===== src/rtl/echo_detector_pkg.sv =====
// Echo detector shared types and defaults.
// State encoding plus default tuning constants.
package echo_detector_pkg;

  typedef enum logic [1:0] {
    S_IDLE,
    S_BLANK,
    S_SEARCH,
    S_PULSE
  } state_t;

  localparam int DEF_THRESH    = 32;
  localparam int DEF_BLANK     = 4;
  localparam int DEF_MIN_WIDTH = 2;
  localparam int DEF_MAX_CNT   = 4095;
  localparam int DEF_CNT_W     = 16;

endpackage


===== src/rtl/echo_peak_tracker.sv =====
// Tracks the largest sample of an echo and its timestamp.
// Ties keep the earliest timestamp.
module echo_peak_tracker
  import echo_detector_pkg::*;
#(
  parameter int CNT_W = DEF_CNT_W
) (
  input  logic             clk,
  input  logic             reset_n,
  input  logic             clear,
  input  logic             en,
  input  logic [7:0]       sample,
  input  logic [CNT_W-1:0] t,
  output logic [7:0]       peak_amp,
  output logic [CNT_W-1:0] peak_time
);

  // clear loads the first sample; later strictly larger samples replace it
  always_ff @(posedge clk or negedge reset_n) begin
    if (!reset_n) begin
      peak_amp  <= '0;
      peak_time <= '0;
    end else if (clear) begin
      peak_amp  <= sample;
      peak_time <= t;
    end else if (en && (sample > peak_amp)) begin
      peak_amp  <= sample;
      peak_time <= t;
    end
  end

endmodule


===== src/rtl/echo_detector.sv =====
// Echo detector: blanks leakage, finds first wide echo,
// reports its peak and midpoint, or times out.
module echo_detector
  import echo_detector_pkg::*;
#(
  parameter int THRESH    = DEF_THRESH,
  parameter int BLANK     = DEF_BLANK,
  parameter int MIN_WIDTH = DEF_MIN_WIDTH,
  parameter int MAX_CNT   = DEF_MAX_CNT,
  parameter int CNT_W     = DEF_CNT_W
) (
  input  logic             clk,
  input  logic             reset_n,
  input  logic             start,
  input  logic [7:0]       signal,
  output logic             busy,
  output logic             valid,
  output logic             timeout,
  output logic [CNT_W-1:0] peak_time,
  output logic [CNT_W-1:0] mid_time,
  output logic [7:0]       peak_amp
);

  localparam logic [7:0]       THR   = 8'(THRESH);
  localparam logic [CNT_W-1:0] BL_M1 = CNT_W'(BLANK - 1);
  localparam logic [CNT_W-1:0] T_MAX = CNT_W'(MAX_CNT);
  localparam logic [CNT_W-1:0] W_MIN = CNT_W'(MIN_WIDTH);

  state_t           state_q, state_d;
  logic [CNT_W-1:0] cnt_q;
  logic [CNT_W-1:0] rise_q, fall_q, width_q;
  logic [CNT_W:0]   mid_sum;
  logic             above, at_max, wide, last_blank;
  logic             done, tout, trk_clear, trk_en;
  logic [7:0]       trk_amp;
  logic [CNT_W-1:0] trk_time;

  assign above      = signal >= THR;
  assign at_max     = cnt_q == T_MAX;
  assign wide       = width_q >= W_MIN;
  assign last_blank = cnt_q == BL_M1;
  assign busy       = state_q != S_IDLE;
  assign mid_sum    = {1'b0, rise_q} + {1'b0, fall_q};

  echo_peak_tracker #(.CNT_W(CNT_W)) u_peak (
    .clk       (clk),
    .reset_n   (reset_n),
    .clear     (trk_clear),
    .en        (trk_en),
    .sample    (signal),
    .t         (cnt_q),
    .peak_amp  (trk_amp),
    .peak_time (trk_time)
  );

  // Next state; echo end beats the MAX_CNT timeout on the same sample
  always_comb begin
    state_d   = state_q;
    done      = 1'b0;
    tout      = 1'b0;
    trk_clear = 1'b0;
    trk_en    = 1'b0;
    unique case (state_q)
      S_IDLE: begin
        if (start) state_d = (BLANK == 0) ? S_SEARCH : S_BLANK;
      end
      S_BLANK: begin
        if (at_max) begin
          tout    = 1'b1;
          state_d = S_IDLE;
        end else if (last_blank) begin
          state_d = S_SEARCH;
        end
      end
      S_SEARCH: begin
        if (at_max) begin
          tout    = 1'b1;
          state_d = S_IDLE;
        end else if (above) begin
          trk_clear = 1'b1;
          state_d   = S_PULSE;
        end
      end
      S_PULSE: begin
        if (above) begin
          trk_en = 1'b1;
          if (at_max) begin
            tout    = 1'b1;
            state_d = S_IDLE;
          end
        end else if (wide) begin
          done    = 1'b1;
          state_d = S_IDLE;
        end else if (at_max) begin
          tout    = 1'b1;
          state_d = S_IDLE;
        end else begin
          state_d = S_SEARCH;
        end
      end
      default: state_d = S_IDLE;
    endcase
  end

  // State, timestamp counter and one-cycle strobes
  always_ff @(posedge clk or negedge reset_n) begin
    if (!reset_n) begin
      state_q <= S_IDLE;
      cnt_q   <= '0;
      valid   <= 1'b0;
      timeout <= 1'b0;
    end else begin
      state_q <= state_d;
      valid   <= done;
      timeout <= tout;
      if (state_q == S_IDLE) cnt_q <= '0;
      else                   cnt_q <= cnt_q + 1'b1;
    end
  end

  // Rise/fall edges and saturating width of the open pulse
  always_ff @(posedge clk or negedge reset_n) begin
    if (!reset_n) begin
      rise_q  <= '0;
      fall_q  <= '0;
      width_q <= '0;
    end else if (trk_clear) begin
      rise_q  <= cnt_q;
      fall_q  <= cnt_q;
      width_q <= CNT_W'(1);
    end else if (trk_en) begin
      fall_q <= cnt_q;
      if (width_q != '1) width_q <= width_q + 1'b1;
    end
  end

  // Result registers hold until the next accepted echo
  always_ff @(posedge clk or negedge reset_n) begin
    if (!reset_n) begin
      peak_time <= '0;
      mid_time  <= '0;
      peak_amp  <= '0;
    end else if (done) begin
      peak_time <= trk_time;
      mid_time  <= mid_sum[CNT_W:1];
      peak_amp  <= trk_amp;
    end
  end

endmodule


===== config.mk =====
export PLATFORM = ihp-sg13g2
export DESIGN_NAME = echo_detector
export DESIGN_NICKNAME = d
export VERILOG_FILES = /design/src/rtl/echo_detector_pkg.sv /design/src/rtl/echo_peak_tracker.sv /design/src/rtl/echo_detector.sv
export SDC_FILE = /design/constraint.sdc
export NUM_CORES = 1
export LEC_CHECK = 0
export BUFFER_PORTS_ARGS = -buffer_cell sg13g2_buf_2
export CAP_MARGIN = 40
export CORE_ASPECT_RATIO = 0.8
export CORE_MARGIN = 24
export CORE_UTILIZATION = 45
export DETAILED_ROUTE_END_ITERATION = 10
export SYNTH_ARGS = -nofsm -noshare
export SYNTH_HDL_FRONTEND = slang
export SYNTH_SLANG_ARGS = --single-unit

===== constraint.sdc =====
create_clock -name clk -period 2.6 [get_ports clk]
set_input_delay 0.78 -clock clk [delete_from_list [all_inputs] [get_ports clk]]
set_output_delay 0.78 -clock clk [all_outputs]
set_load 0.01 [all_outputs]

==> impl_summary.log, run 1 <==
[metrics] Period Utilization, post-route: 85.7%
[metrics] sequential fraction of the synthesis area: 56.4%
[metrics] maximum capacitance violations: 0
[metrics] Slowest Stage Delay on Critical Path: 0.26 ns
[metrics] worst-path cell with the longest stage delay: sg13g2_dfrbpq_1
[metrics] non-filler cells, final: 673
[metrics] relative contribution of the clock network to total power: 35.4%
[metrics] routed wire length: 18,600 um
[metrics] pre-CTS worst setup slack: 0.234 ns
[metrics] share of the synthesized area in the top cell type: 56.4%
[metrics] status: complete, but fails checks
[metrics] fraction of layout cells with a size suffix above 1: 17.1%
[metrics] minimum setup slack among reg-to-reg paths: 0.37 ns
[metrics] most frequently used cell type in the post-synthesis netlist: sg13g2_dfrbpq_1
[metrics] layout overhead on the synthesized area: 16.2%
[metrics] crit path launch type: register
[metrics] clock tree from TritonCTS: done
[metrics] worst setup path class: reg -> reg
[metrics] Core Rows: 37
[metrics] Switch Pwr: 1.49 mW
[metrics] length of routed Metal3 wiring: 8390 um
[metrics] critical path fanouts, max: 8
[metrics] clk buf depth: 3
[metrics] number of nets in the synthesized netlist: 580
[metrics] overflow left after global routing: 0
[metrics] post-synth top area cell: sg13g2_dfrbpq_1
[metrics] Tightest Pin Transition: 0.488 ns
[metrics] worst r2r path cells: 10
[metrics] placed wire-length estimate after detailed placement: 13,600 um
[metrics] count of vias placed by the detailed router: 4,245
[metrics] final antenna-violating net count: 0
[metrics] Seq. cell area: 6470 sq um
[metrics] Clock Latency Late Sink: 0.37 ns
[metrics] buffer type at the clock tree root: sg13g2_buf_8
[metrics] Leakage Power: 824 nW
[metrics] failing checks: max-fanout violations
[metrics] Iteration-0 DRC Markers: 262
[metrics] Worst EP required: 2.84 ns
[metrics] reg2reg end: u_peak.peak_time[8]
[metrics] maximum clock frequency: 0.449 GHz
[metrics] sort of element at the end of the critical path: register
[metrics] RSZ-0062 raised after global routing: no
[metrics] top cells by instance count after synthesis: sg13g2_dfrbpq_1, sg13g2_mux2_1, sg13g2_nor2_1, sg13g2_nand2_1, sg13g2_o21ai_1
[metrics] full die area: 43,200 sq um
[metrics] worst setup path endpoint: u_peak.peak_time[8]
[metrics] worst hold slack: 0.280 ns
[metrics] max-fanout violation count: 1
[metrics] pwr/cell area: 543 nW/um^2
[metrics] number of buffers inserted during clock tree synthesis: 49
[metrics] total area of multi-input combinational cells: 4440 sq um
[metrics] clock sinks: 132
[metrics] setup_tns: 0 ns
[metrics] total number of tap cells: 0
[metrics] count of yosys warnings during synthesis: 1
[metrics] Via-to-Cell Ratio: 6.31
[metrics] global-route wire length before repair: 30,400 um
[metrics] Switching Fraction: 20.6%
[metrics] Metal4 Wirelength: 325 um
[metrics] top_reg_cell synth: sg13g2_dfrbpq_1
[metrics] wire per inst: 27.7 um
[metrics] final worst clock skew: 0.0132 ns
[metrics] relative contribution of sequential cells to total power: 48.3%
[metrics] Die Y-Extent: 191 um
[metrics] starting density of the core: 46.0%
[metrics] clock-pin slew on the worst setup and hold paths: 0.03 ns
[metrics] number of hold violations in the final report: 0
[metrics] post-synthesis instance area: 11,500 sq um
[metrics] worst setup path startpoint: cnt_q[2]
[metrics] minimum clock period after layout: 2.23 ns
[metrics] DRC errors left: 0
[metrics] Arr. time, crit path: 2.47 ns
[metrics] antenna violations before repair: 0
[metrics] width of the die: 226 um
[metrics] First-pass DRT Iterations: 4
[metrics] Slew Limit Fails: 0
[metrics] Boundary Pins: 54
[metrics] Metal2 Routed Length: 9920 um
[metrics] combinational group share of total power: 16.3%
[metrics] r2r startpoint: cnt_q[2]
[metrics] # placed instances: 620
[metrics] area of the placeable core: 24,900 sq um
[metrics] number of setup buffers added after CTS: 0
[metrics] placer congestion estimate: 0.499
[metrics] total internal power: 5.74 mW
[metrics] fillers: 1,301
[metrics] H-tree levels: 5
[metrics] setup violation total in the final timing report: 0
[metrics] maximum number of pins on one net before global-route repair: 17
[metrics] final worst-path setup slack: 0.371 ns
[metrics] hold_buf cts: 0
[metrics] Antenna Cells: 0
[metrics] global-route total usage across every layer: 6.02%
[metrics] CP most frequent cell: sg13g2_nor2_2
[metrics] Mean Syn Cell Area: 20.1 sq um
[metrics] cell chain of the critical path: and4_2, and3_2, and4_1, nand3_1, nor2_2, a21o_2, nor2_2, nor3_2, buf_1, mux2_1
[metrics] Rel. slew slack: 80.5%
[metrics] via count of the first global-routing pass: 4,659
[metrics] #FFs+latches synth: 132
[metrics] total of buffers placed on input and output ports: 53
[metrics] net total in the final layout: 682
[metrics] peak supply drop: 0.00778 V
[metrics] path type of the worst min-delay path: reg -> reg
[metrics] Gate Count Post-Synth: 569
[metrics] Post-CTS Resized: 0
[metrics] top cells by area in the synthesized netlist: sg13g2_dfrbpq_1, sg13g2_mux2_1, sg13g2_xnor2_1, sg13g2_xor2_1, sg13g2_nor2_1
[metrics] distinct cell type count of the synthesized netlist: 33
[kinds of logic after synthesis]
family | share of synthesized area, %
AOI/OAI and AO/OA | 5.16
xor gates and xnor gates | 7.34
buffers and inverters | 4.91
DFF | 56.4
muxes | 12.0
and+or+nand+nor | 14.2
[layout by cell type (no fill, tap or decap), types with 2 or more instances in the layout]
master,Yosys,routed
sg13g2_a21o_1,7,7
sg13g2_a21oi_1,11,11
sg13g2_a221oi_1,2,2
sg13g2_a22oi_1,3,3
sg13g2_and2_1,9,9
sg13g2_and3_1,4,4
sg13g2_and4_1,3,3
sg13g2_buf_1,34,38
sg13g2_buf_16,0,16
sg13g2_buf_2,2,58
sg13g2_buf_4,3,2
sg13g2_buf_8,8,33
sg13g2_dfrbpq_1,132,132
sg13g2_inv_1,12,16
sg13g2_mux2_1,76,76
sg13g2_nand2_1,38,38
sg13g2_nand2b_1,8,8
sg13g2_nand3_1,18,18
sg13g2_nand4_1,16,16
sg13g2_nor2_1,46,46
sg13g2_nor2_2,2,2
sg13g2_nor2b_1,14,14
sg13g2_nor3_1,9,9
sg13g2_nor4_1,9,9
sg13g2_o21ai_1,36,36
sg13g2_or2_1,3,3
sg13g2_xnor2_1,31,31
sg13g2_xor2_1,27,27
[final cells by class]
type	count	share of cell area, %
clock buffer	49	11.3
sequential	132	48.5
timing repair buffer	98	6.24
inverter	12	0.490
clock inverter	4	0.163
multi-input combinational	378	33.3
[sequential cells by signal, summed over array words and instances, names as in the netlist]
| name | cells |
|---|---|
| cnt_q | 16 |
| fall_q | 16 |
| mid_time | 16 |
| peak_amp | 8 |
| peak_time | 16 |
| rise_q | 16 |
| state_q | 2 |
| timeout | 1 |
| u_peak.peak_amp | 8 |
| u_peak.peak_time | 16 |
| valid | 1 |
| width_q | 16 |
[power groups by stage]
stage | registers (mW) | logic [mW] | clock network, mW
floorplan | 3.43 | 1.04 | 0
global route | 3.54 | 1.31 | 2.69
CTS | 3.50 | 1.20 | 2.58
detailed placement | 3.52 | 1.19 | 0
finish | 3.49 | 1.18 | 2.56
global placement | 3.51 | 1.17 | 0
[how the worst min path moves through the flow]
stage,slack (ns),startpoint,cells past startpoint,end
floorplan,0.29,mid_time[0],2,mid_time[0]
global placement,0.27,mid_time[13],2,mid_time[13]
detailed placement,0.28,mid_time[13],2,mid_time[13]
CTS,0.28,mid_time[13],2,mid_time[13]
global route,0.30,mid_time[13],2,mid_time[13]
finish,0.28,peak_amp[1],2,peak_amp[1]
[through the flow]
step	instance area (sq um)	total power [mW]	util, %
2_1_floorplan	11500	4.48	-
3_3_place_gp	11800	4.68	47.4
3_5_place_dp	11800	4.70	47.4
4_1_cts	13300	7.28	53.5
5_1_grt	13300	7.54	53.5
6_report	13300	7.23	53.5
[metal layers]
metal,GRT usage [%],vias up,share of wire [%]
Metal5,0,-,0
Metal4,0.0510,0,1.7
Metal3,9.77,60,45
Metal2,14.8,1923,53
Metal1,-,2262,-
[worst max-delay path: cells and delay by family, from the launching register on]
kind | cells | cell delay (ns)
AOI/OAI and AO/OA | 1 | 0.16
buffers and inverters | 1 | 0.25
DFF | 1 | 0.26
muxes | 1 | 0.21
and+or+nand+nor | 7 | 1.23
Power figures use the tool's default switching activity.
==> run 2, diff against run 1 <==
- SLEW_MARGIN: not set -> 10
- SYNTH_HIERARCHICAL: not set -> 1
==> run 2 against run 1 <==
The run still ends with max-fanout violations unresolved. Sequential cell count stayed put. Setup slack worse by 0.083 ns. Sequential share of layout area is 1.1 points lower. Final area is 2.2% higher. Wire length is 3.0% higher. Non-clock buffer count is 10 higher. Clock power hardly changed. Largest power group unchanged. Highest routed layer unchanged.
==> impl_summary.log, run 2 <==
[metrics] power after layout: 7.18 mW
[metrics] fillers: 1,338
[metrics] Seq. cell area: 6470 sq um
[metrics] RSZ-0062 raised after global routing: no
[metrics] clk buf depth: 3
[metrics] worst hold slack: 0.280 ns
[metrics] Metal2 Routed Length: 10,800 um
[metrics] commonest non-fill, non-tap cells in the layout: sg13g2_dfrbpq_1, sg13g2_mux2_1, sg13g2_buf_2
[metrics] xor and xnor fraction of the mapped netlist area: 7.75%
[metrics] sequential fraction of the synthesis area: 55.7%
[metrics] most utilized layer in the global route result: Metal2
[metrics] max-fanout violation count: 1
[metrics] final worst clock skew: 0.00923 ns
[metrics] post-synthesis instance area: 11,600 sq um
[metrics] Boundary Pins: 54
[metrics] failing checks: max-fanout violations
[metrics] global-route total usage across every layer: 5.95%
[metrics] critical path fanouts, max: 8
[metrics] most frequently used cell type in the post-synthesis netlist: sg13g2_dfrbpq_1
[metrics] layout overhead on the synthesized area: 17.3%
[metrics] First-pass DRT Iterations: 5
[metrics] net total in the final layout: 718
[metrics] total of buffers placed on input and output ports: 53
[metrics] status: complete, but fails checks
[metrics] total number of tap cells: 0
[metrics] number of hold violations in the final report: 0
[metrics] worst setup path class: reg -> reg
[metrics] overflow left after global routing: 0
[metrics] placed wire-length estimate after detailed placement: 14,100 um
[metrics] most frequent standard cell in the layout excluding fill and tap cells: sg13g2_dfrbpq_1
[metrics] number of nets in the synthesized netlist: 595
[metrics] DRC errors left: 0
[metrics] Antenna Cells: 0
[metrics] worst-path cell with the longest stage delay: sg13g2_dfrbpq_1
[metrics] crit path launch type: register
[metrics] combinational family with the most area after synthesis: simple AND/OR/NAND/NOR gates
[metrics] Leakage Power: 814 nW
[metrics] fraction of layout cells with a size suffix above 1: 17.8%
[metrics] clock tree from TritonCTS: done
[metrics] Metal4 Wirelength: 224 um
[metrics] Metal2 GRT Util: 15.0%
[metrics] count of yosys warnings during synthesis: 4
[metrics] width of the die: 228 um
[metrics] top cells by area in the synthesized netlist: sg13g2_dfrbpq_1, sg13g2_mux2_1, sg13g2_xnor2_1, sg13g2_o21ai_1, sg13g2_nor2_1
[metrics] top cells by instance count after synthesis: sg13g2_dfrbpq_1, sg13g2_mux2_1, sg13g2_nor2_1, sg13g2_nand2_1
[metrics] final worst-path setup slack: 0.288 ns
[metrics] distinct cell type count of the synthesized netlist: 37
[metrics] sort of element at the end of the critical path: register
[metrics] maximum clock frequency: 0.432 GHz
[metrics] area of the placeable core: 25,100 sq um
[metrics] Tightest Pin Transition: 0.325 ns
[metrics] setup violation total in the final timing report: 0
[metrics] Switching Fraction: 20.9%
[metrics] setup_tns: 0 ns
[metrics] clock sinks: 132
[metrics] Rel. slew slack: 87.0%
[metrics] compound-gate portion of the synthesized area: 6.35%
[metrics] relative contribution of the clock network to total power: 35.7%
[metrics] number of buffers inserted during clock tree synthesis: 49
[metrics] relative contribution of sequential cells to total power: 47.0%
[metrics] Worst EP required: 2.84 ns
[metrics] simple-gate area share of the yosys netlist: 14.0%
[metrics] Mean Syn Cell Area: 19.9 sq um
[metrics] Gate Count Post-Synth: 584
[metrics] Core Rows: 37
[metrics] Slowest Stage Delay on Critical Path: 0.18 ns
[metrics] placement-stage cell area: 12,100 sq um
[metrics] wire per inst: 27.1 um
[metrics] H-tree levels: 5
[metrics] cell chain of the critical path: nand3_1, nor2_2, and3_2, nand3_1, nor2_2, nand4_1, buf_1, nand2_2, inv_4, nand2b_1, a21oi_1, o21ai_1, nor3_2, a21oi_2, buf_4, buf_2, mux2_1
[metrics] final antenna-violating net count: 0
[metrics] antenna violations before repair: 0
[metrics] maximum capacitance violations: 0
[metrics] share of the synthesized area in the top cell type: 55.7%
[metrics] Post-CTS Resized: 0
[metrics] Slew Limit Fails: 0
[metrics] Arr. time, crit path: 2.55 ns
[metrics] count of vias placed by the detailed router: 4,464
[metrics] combinational group share of total power: 17.3%
[metrics] global-route track usage on Metal4: 0%
[metrics] routed wire length: 19,200 um
[metrics] Via-to-Cell Ratio: 6.30
[metrics] Metal3 routing resource usage after global routing: 9.43%
[metrics] total area of multi-input combinational cells: 4620 sq um
[metrics] total internal power: 5.68 mW
[metrics] Post-Layout Inst Area: 13,600 sq um
[metrics] maximum number of pins on one net before global-route repair: 17
[metrics] minimum clock period after layout: 2.31 ns
[metrics] # placed instances: 656
[metrics] clock-pin slew on the worst setup and hold paths: 0.02 ns
[metrics] Switch Pwr: 1.50 mW
[metrics] mux share of post-synthesis cell area: 11.7%
[metrics] Clock Latency Late Sink: 0.36 ns
[metrics] buffer type at the clock tree root: sg13g2_buf_8
[metrics] starting density of the core: 46.3%
[metrics] post-synth top area cell: sg13g2_dfrbpq_1
[metrics] non-filler cells, final: 709
[metrics] number of setup buffers added after CTS: 0
[metrics] peak supply drop: 0.0142 V
[metrics] #FFs+latches synth: 132
[metrics] placer congestion estimate: 0.482
[metrics] pwr/cell area: 527 nW/um^2
[metrics] global-route wire length before repair: 30,600 um
[metrics] top_reg_cell synth: sg13g2_dfrbpq_1
[metrics] path type of the worst min-delay path: reg -> reg
[metrics] share of the core filled with cells: 54.3%
[metrics] Iteration-0 DRC Markers: 144
[metrics] full die area: 43,600 sq um
[metrics] length of routed Metal3 wiring: 8130 um
[metrics] Die Y-Extent: 192 um
[metrics] pre-CTS worst setup slack: 0.280 ns
[metrics] Period Utilization, post-route: 88.9%
[metrics] hold_buf cts: 0
[metrics] via count of the first global-routing pass: 4,686
[run 2: area by class of cell]
cell class / instances / area share [%]
flip-flops and latches: 132 / 47.5
multi-input cells: 397 / 33.9
clock buffers: 49 / 11.0
repair buffers: 108 / 6.63
inverters: 19 / 0.799
clock inverters: 4 / 0.160
[run 2: cells by family (layout without fill, tap and decap cells)]
kind of cell    after synthesis  count (layout)
simple gates                188             188
flops                       132             132
mux                          74              74
compound gates               73              73
xor+xnor                     62              62
buf+inv                      55             180
[run 2: metal layers]
metal | part of all wire, % | vias to the layer above
Metal4 | 1.2 | 0
Metal3 | 42 | 59
Metal2 | 56 | 2041
Metal1 | - | 2364
Metal5 | 0 | -
[run 2: final timing paths]
kind / start / endpoint / slack (ns) / depth (start not counted)
worst max-delay path: cnt_q[0] / u_peak/peak_time[12] / 0.29 / 17
worst min-delay path: mid_time[11] / mid_time[11] / 0.28 / 2
worst max register to register: cnt_q[0] / u_peak/peak_time[12] / 0.29 / 17
worst min register to register: mid_time[11] / mid_time[11] / 0.28 / 2
max in group asynchronous: reset_n / width_q[0] / 1.25 / 4
min in group asynchronous: reset_n / u_peak/peak_amp[1] / 0.68 / 1
[run 2: power by group through the flow]
| stage | Sequential, mW | Combinational, mW | Clock [mW] |
|---|---|---|---|
| floorplan | 3.37 | 1.05 | 0 |
| global placement | 3.39 | 1.23 | 0 |
| detailed placement | 3.40 | 1.25 | 0 |
| CTS | 3.38 | 1.26 | 2.59 |
| global route | 3.41 | 1.36 | 2.69 |
| finish | 3.37 | 1.24 | 2.56 |
[run 2: critical path: cells and delay by family (launching register included)]
family	cells	cell delay, ns
buf+inv	4	0.47
compound gates	3	0.27
flops	1	0.18
mux	1	0.16
simple gates	9	1.11
==> run 3, diff against run 2 <==
- CELL_PAD_IN_SITES_DETAIL_PLACEMENT: not set -> 1
- CELL_PAD_IN_SITES_GLOBAL_PLACEMENT: not set -> 2
- CORE_UTILIZATION: 45 -> 42
- PLACE_DENSITY_LB_ADDON: not set -> 0.1
==> run 3 against run 2 <==
The flow still finishes with violations (max-fanout violations). Final cell count decreased by 0.14%. First-iteration DRC count up 26%. Clock power about the same. Combinational power about the same. Register-to-register slack is essentially flat. Die area up 5.5%. Critical path depth decreased by 2. Non-clock buffer count fell by 1. Critical path type unchanged. Utilization fell by 3.2 points. Clock-buffer cell count is the same. Hold slack worse by 0.0011 ns. Setup slack gained 0.00085 ns.
==> impl_summary.log, run 3 (same netlist as run 2, synthesis figures left out) <==
[metrics] via count of the first global-routing pass: 4,905
[metrics] worst r2r path cells: 15
[metrics] clock tree from TritonCTS: done
[metrics] cell chain of the critical path: nand3_1, nor2_2, and3_2, nand3_1, nor2_2, nand4_1, nand2_2, inv_4, nand2b_1, a21oi_1, o21ai_1, nor3_2, a21oi_2, buf_1, mux2_2
[metrics] share of the core filled with cells: 51.0%
[metrics] Rel. slew slack: 87.9%
[metrics] Tightest Pin Transition: 0.305 ns
[metrics] minimum clock period after layout: 2.31 ns
[metrics] H-tree levels: 5
[metrics] maximum capacitance violations: 0
[metrics] Die Y-Extent: 197 um
[metrics] global-route wire length before repair: 32,700 um
[metrics] Leakage Power: 852 nW
[metrics] fillers: 1,667
[metrics] buffer type at the clock tree root: sg13g2_buf_8
[metrics] Via-to-Cell Ratio: 6.22
[metrics] hold_buf cts: 0
[metrics] net total in the final layout: 717
[metrics] total number of tap cells: 0
[metrics] RSZ-0062 raised after global routing: no
[metrics] WHS Endpoint: mid_time[13]
[metrics] critical path buffer and inverter count: 2
[metrics] width of the die: 234 um
[metrics] most frequent standard cell in the layout excluding fill and tap cells: sg13g2_dfrbpq_1
[metrics] worst-path cell with the longest stage delay: sg13g2_dfrbpq_1
[metrics] clock-pin slew on the worst setup and hold paths: 0.02 ns
[metrics] commonest non-fill, non-tap cells in the layout: sg13g2_dfrbpq_1, sg13g2_mux2_1, sg13g2_buf_2
[metrics] count of vias placed by the detailed router: 4,405
[metrics] failing checks: max-fanout violations
[metrics] fraction of layout cells with a size suffix above 1: 17.7%
[metrics] setup violation total in the final timing report: 0
[metrics] number of setup buffers added after CTS: 0
[metrics] placed wire-length estimate after detailed placement: 15,300 um
[metrics] power after layout: 7.23 mW
[metrics] cell depth of the worst min-delay path: 2
[metrics] number of hold violations in the final report: 0
[metrics] starting density of the core: 43.5%
[metrics] Period Utilization, post-route: 88.9%
[metrics] DRC errors left: 0
[metrics] final antenna-violating net count: 0
[metrics] setup_tns: 0 ns
[metrics] crit path launch type: register
[metrics] Antenna Cells: 0
[metrics] Slew Limit Fails: 0
[metrics] full die area: 46,000 sq um
[metrics] reg2reg end: u_peak/peak_amp[2]
[metrics] sort of element at the end of the critical path: register
[metrics] worst setup path class: reg -> reg
[metrics] Worst EP required: 2.85 ns
[metrics] total of buffers placed on input and output ports: 53
[metrics] pwr/cell area: 531 nW/um^2
[metrics] Post-CTS Resized: 0
[metrics] Core Rows: 38
[metrics] path type of the worst min-delay path: reg -> reg
[metrics] final worst clock skew: 0.00805 ns
[metrics] Hold Crit Start: mid_time[13]
[metrics] antenna violations before repair: 0
[metrics] critical path fanouts, max: 7
[metrics] max-fanout violation count: 1
[metrics] wire per inst: 29.1 um
[metrics] overflow left after global routing: 0
[metrics] routed wire length: 20,600 um
[metrics] layout overhead on the synthesized area: 17.2%
[metrics] First-pass DRT Iterations: 4
[metrics] maximum number of pins on one net before global-route repair: 17
[metrics] placer congestion estimate: 0.495
[metrics] minimum setup slack among reg-to-reg paths: 0.29 ns
[metrics] Iteration-0 DRC Markers: 182
[metrics] clock sinks: 132
[metrics] maximum clock frequency: 0.433 GHz
[metrics] delay-heaviest family, CP: simple AND/OR/NAND/NOR gates
[metrics] global-route total usage across every layer: 6.10%
[metrics] Slowest Stage Delay on Critical Path: 0.26 ns
[metrics] Arr. time, crit path: 2.56 ns
[metrics] status: complete, but fails checks
[metrics] Clock Latency Late Sink: 0.37 ns
[metrics] area of the placeable core: 26,700 sq um
[metrics] clk buf depth: 3
[metrics] peak supply drop: 0.00780 V
[metrics] number of buffers inserted during clock tree synthesis: 49
[metrics] Boundary Pins: 54
[metrics] r2r startpoint: cnt_q[1]
==> run 3: cell types whose count changed in the layout (fill, tap and decap cells not counted), sizes merged <==
| cell | delta |
|---|---|
| buf | -1 |
==> run 3: how the worst max path moves through the flow <==
stage / from / endpoint / slack (ns) / cells past startpoint
after floorplan: signal[6] / u_peak/peak_amp[6] / 0.25 / 13
after global placement: signal[7] / u_peak/peak_amp[2] / 0.25 / 12
after detailed placement: cnt_q[1] / u_peak/peak_amp[2] / 0.20 / 15
after CTS: cnt_q[1] / u_peak/peak_amp[2] / 0.21 / 15
after global routing: cnt_q[1] / u_peak/peak_time[15] / 0.05 / 15
final: cnt_q[1] / u_peak/peak_amp[2] / 0.29 / 15
==> run 3: metrics by stage <==
stage	worst slack [ns]	area, sq um	hold slack (ns)	cells
finish	0.288	13600	0.279	708
global route	0.0475	13600	0.294	708
CTS	0.209	13600	0.283	704
detailed placement	0.204	12100	0.276	651
global placement	0.251	12100	0.271	651
floorplan	0.251	11600	0.280	584
==> run 3: layout make-up <==
type	count	area [sq um]	share of cell area, %
sequential	132	6470	47.5
multi-input combinational	397	4620	33.9
clock buffer	49	1500	11.0
clock inverter	4	21.8	0.160
inverter	19	109	0.799
timing repair buffer	107	898	6.59
==> run 3: report_power, final <==
part,total (mW),internal [mW],switching (mW)
Sequential,3.39,3.21,0.181
Clock,2.57,1.83,0.745
Combinational,1.27,0.663,0.602
==> run 3: worst reg2reg max path, stage by stage (launching register included) <==
cell	delay, ns
sg13g2_dfrbpq_1	0.26
sg13g2_nand3_1	0.17
sg13g2_nor2_2	0.11
sg13g2_and3_2	0.18
sg13g2_nand3_1	0.14
sg13g2_nor2_2	0.14
sg13g2_nand4_1	0.19
sg13g2_nand2_2	0.09
sg13g2_inv_4	0.04
sg13g2_nand2b_1	0.08
sg13g2_a21oi_1	0.11
sg13g2_o21ai_1	0.09
sg13g2_nor3_2	0.12
sg13g2_a21oi_2	0.16
sg13g2_buf_1	0.15
sg13g2_mux2_2	0.16
==> run 3: metal layers <==
layer / vias up / routed length, um / global-route usage, %
Metal1: 2355 / - / -
Metal3: 17 / 9290 / 10.1
Metal4: 0 / 140 / 0.142
Metal2: 2033 / 11200 / 14.6
Metal5: - / 0 / 0
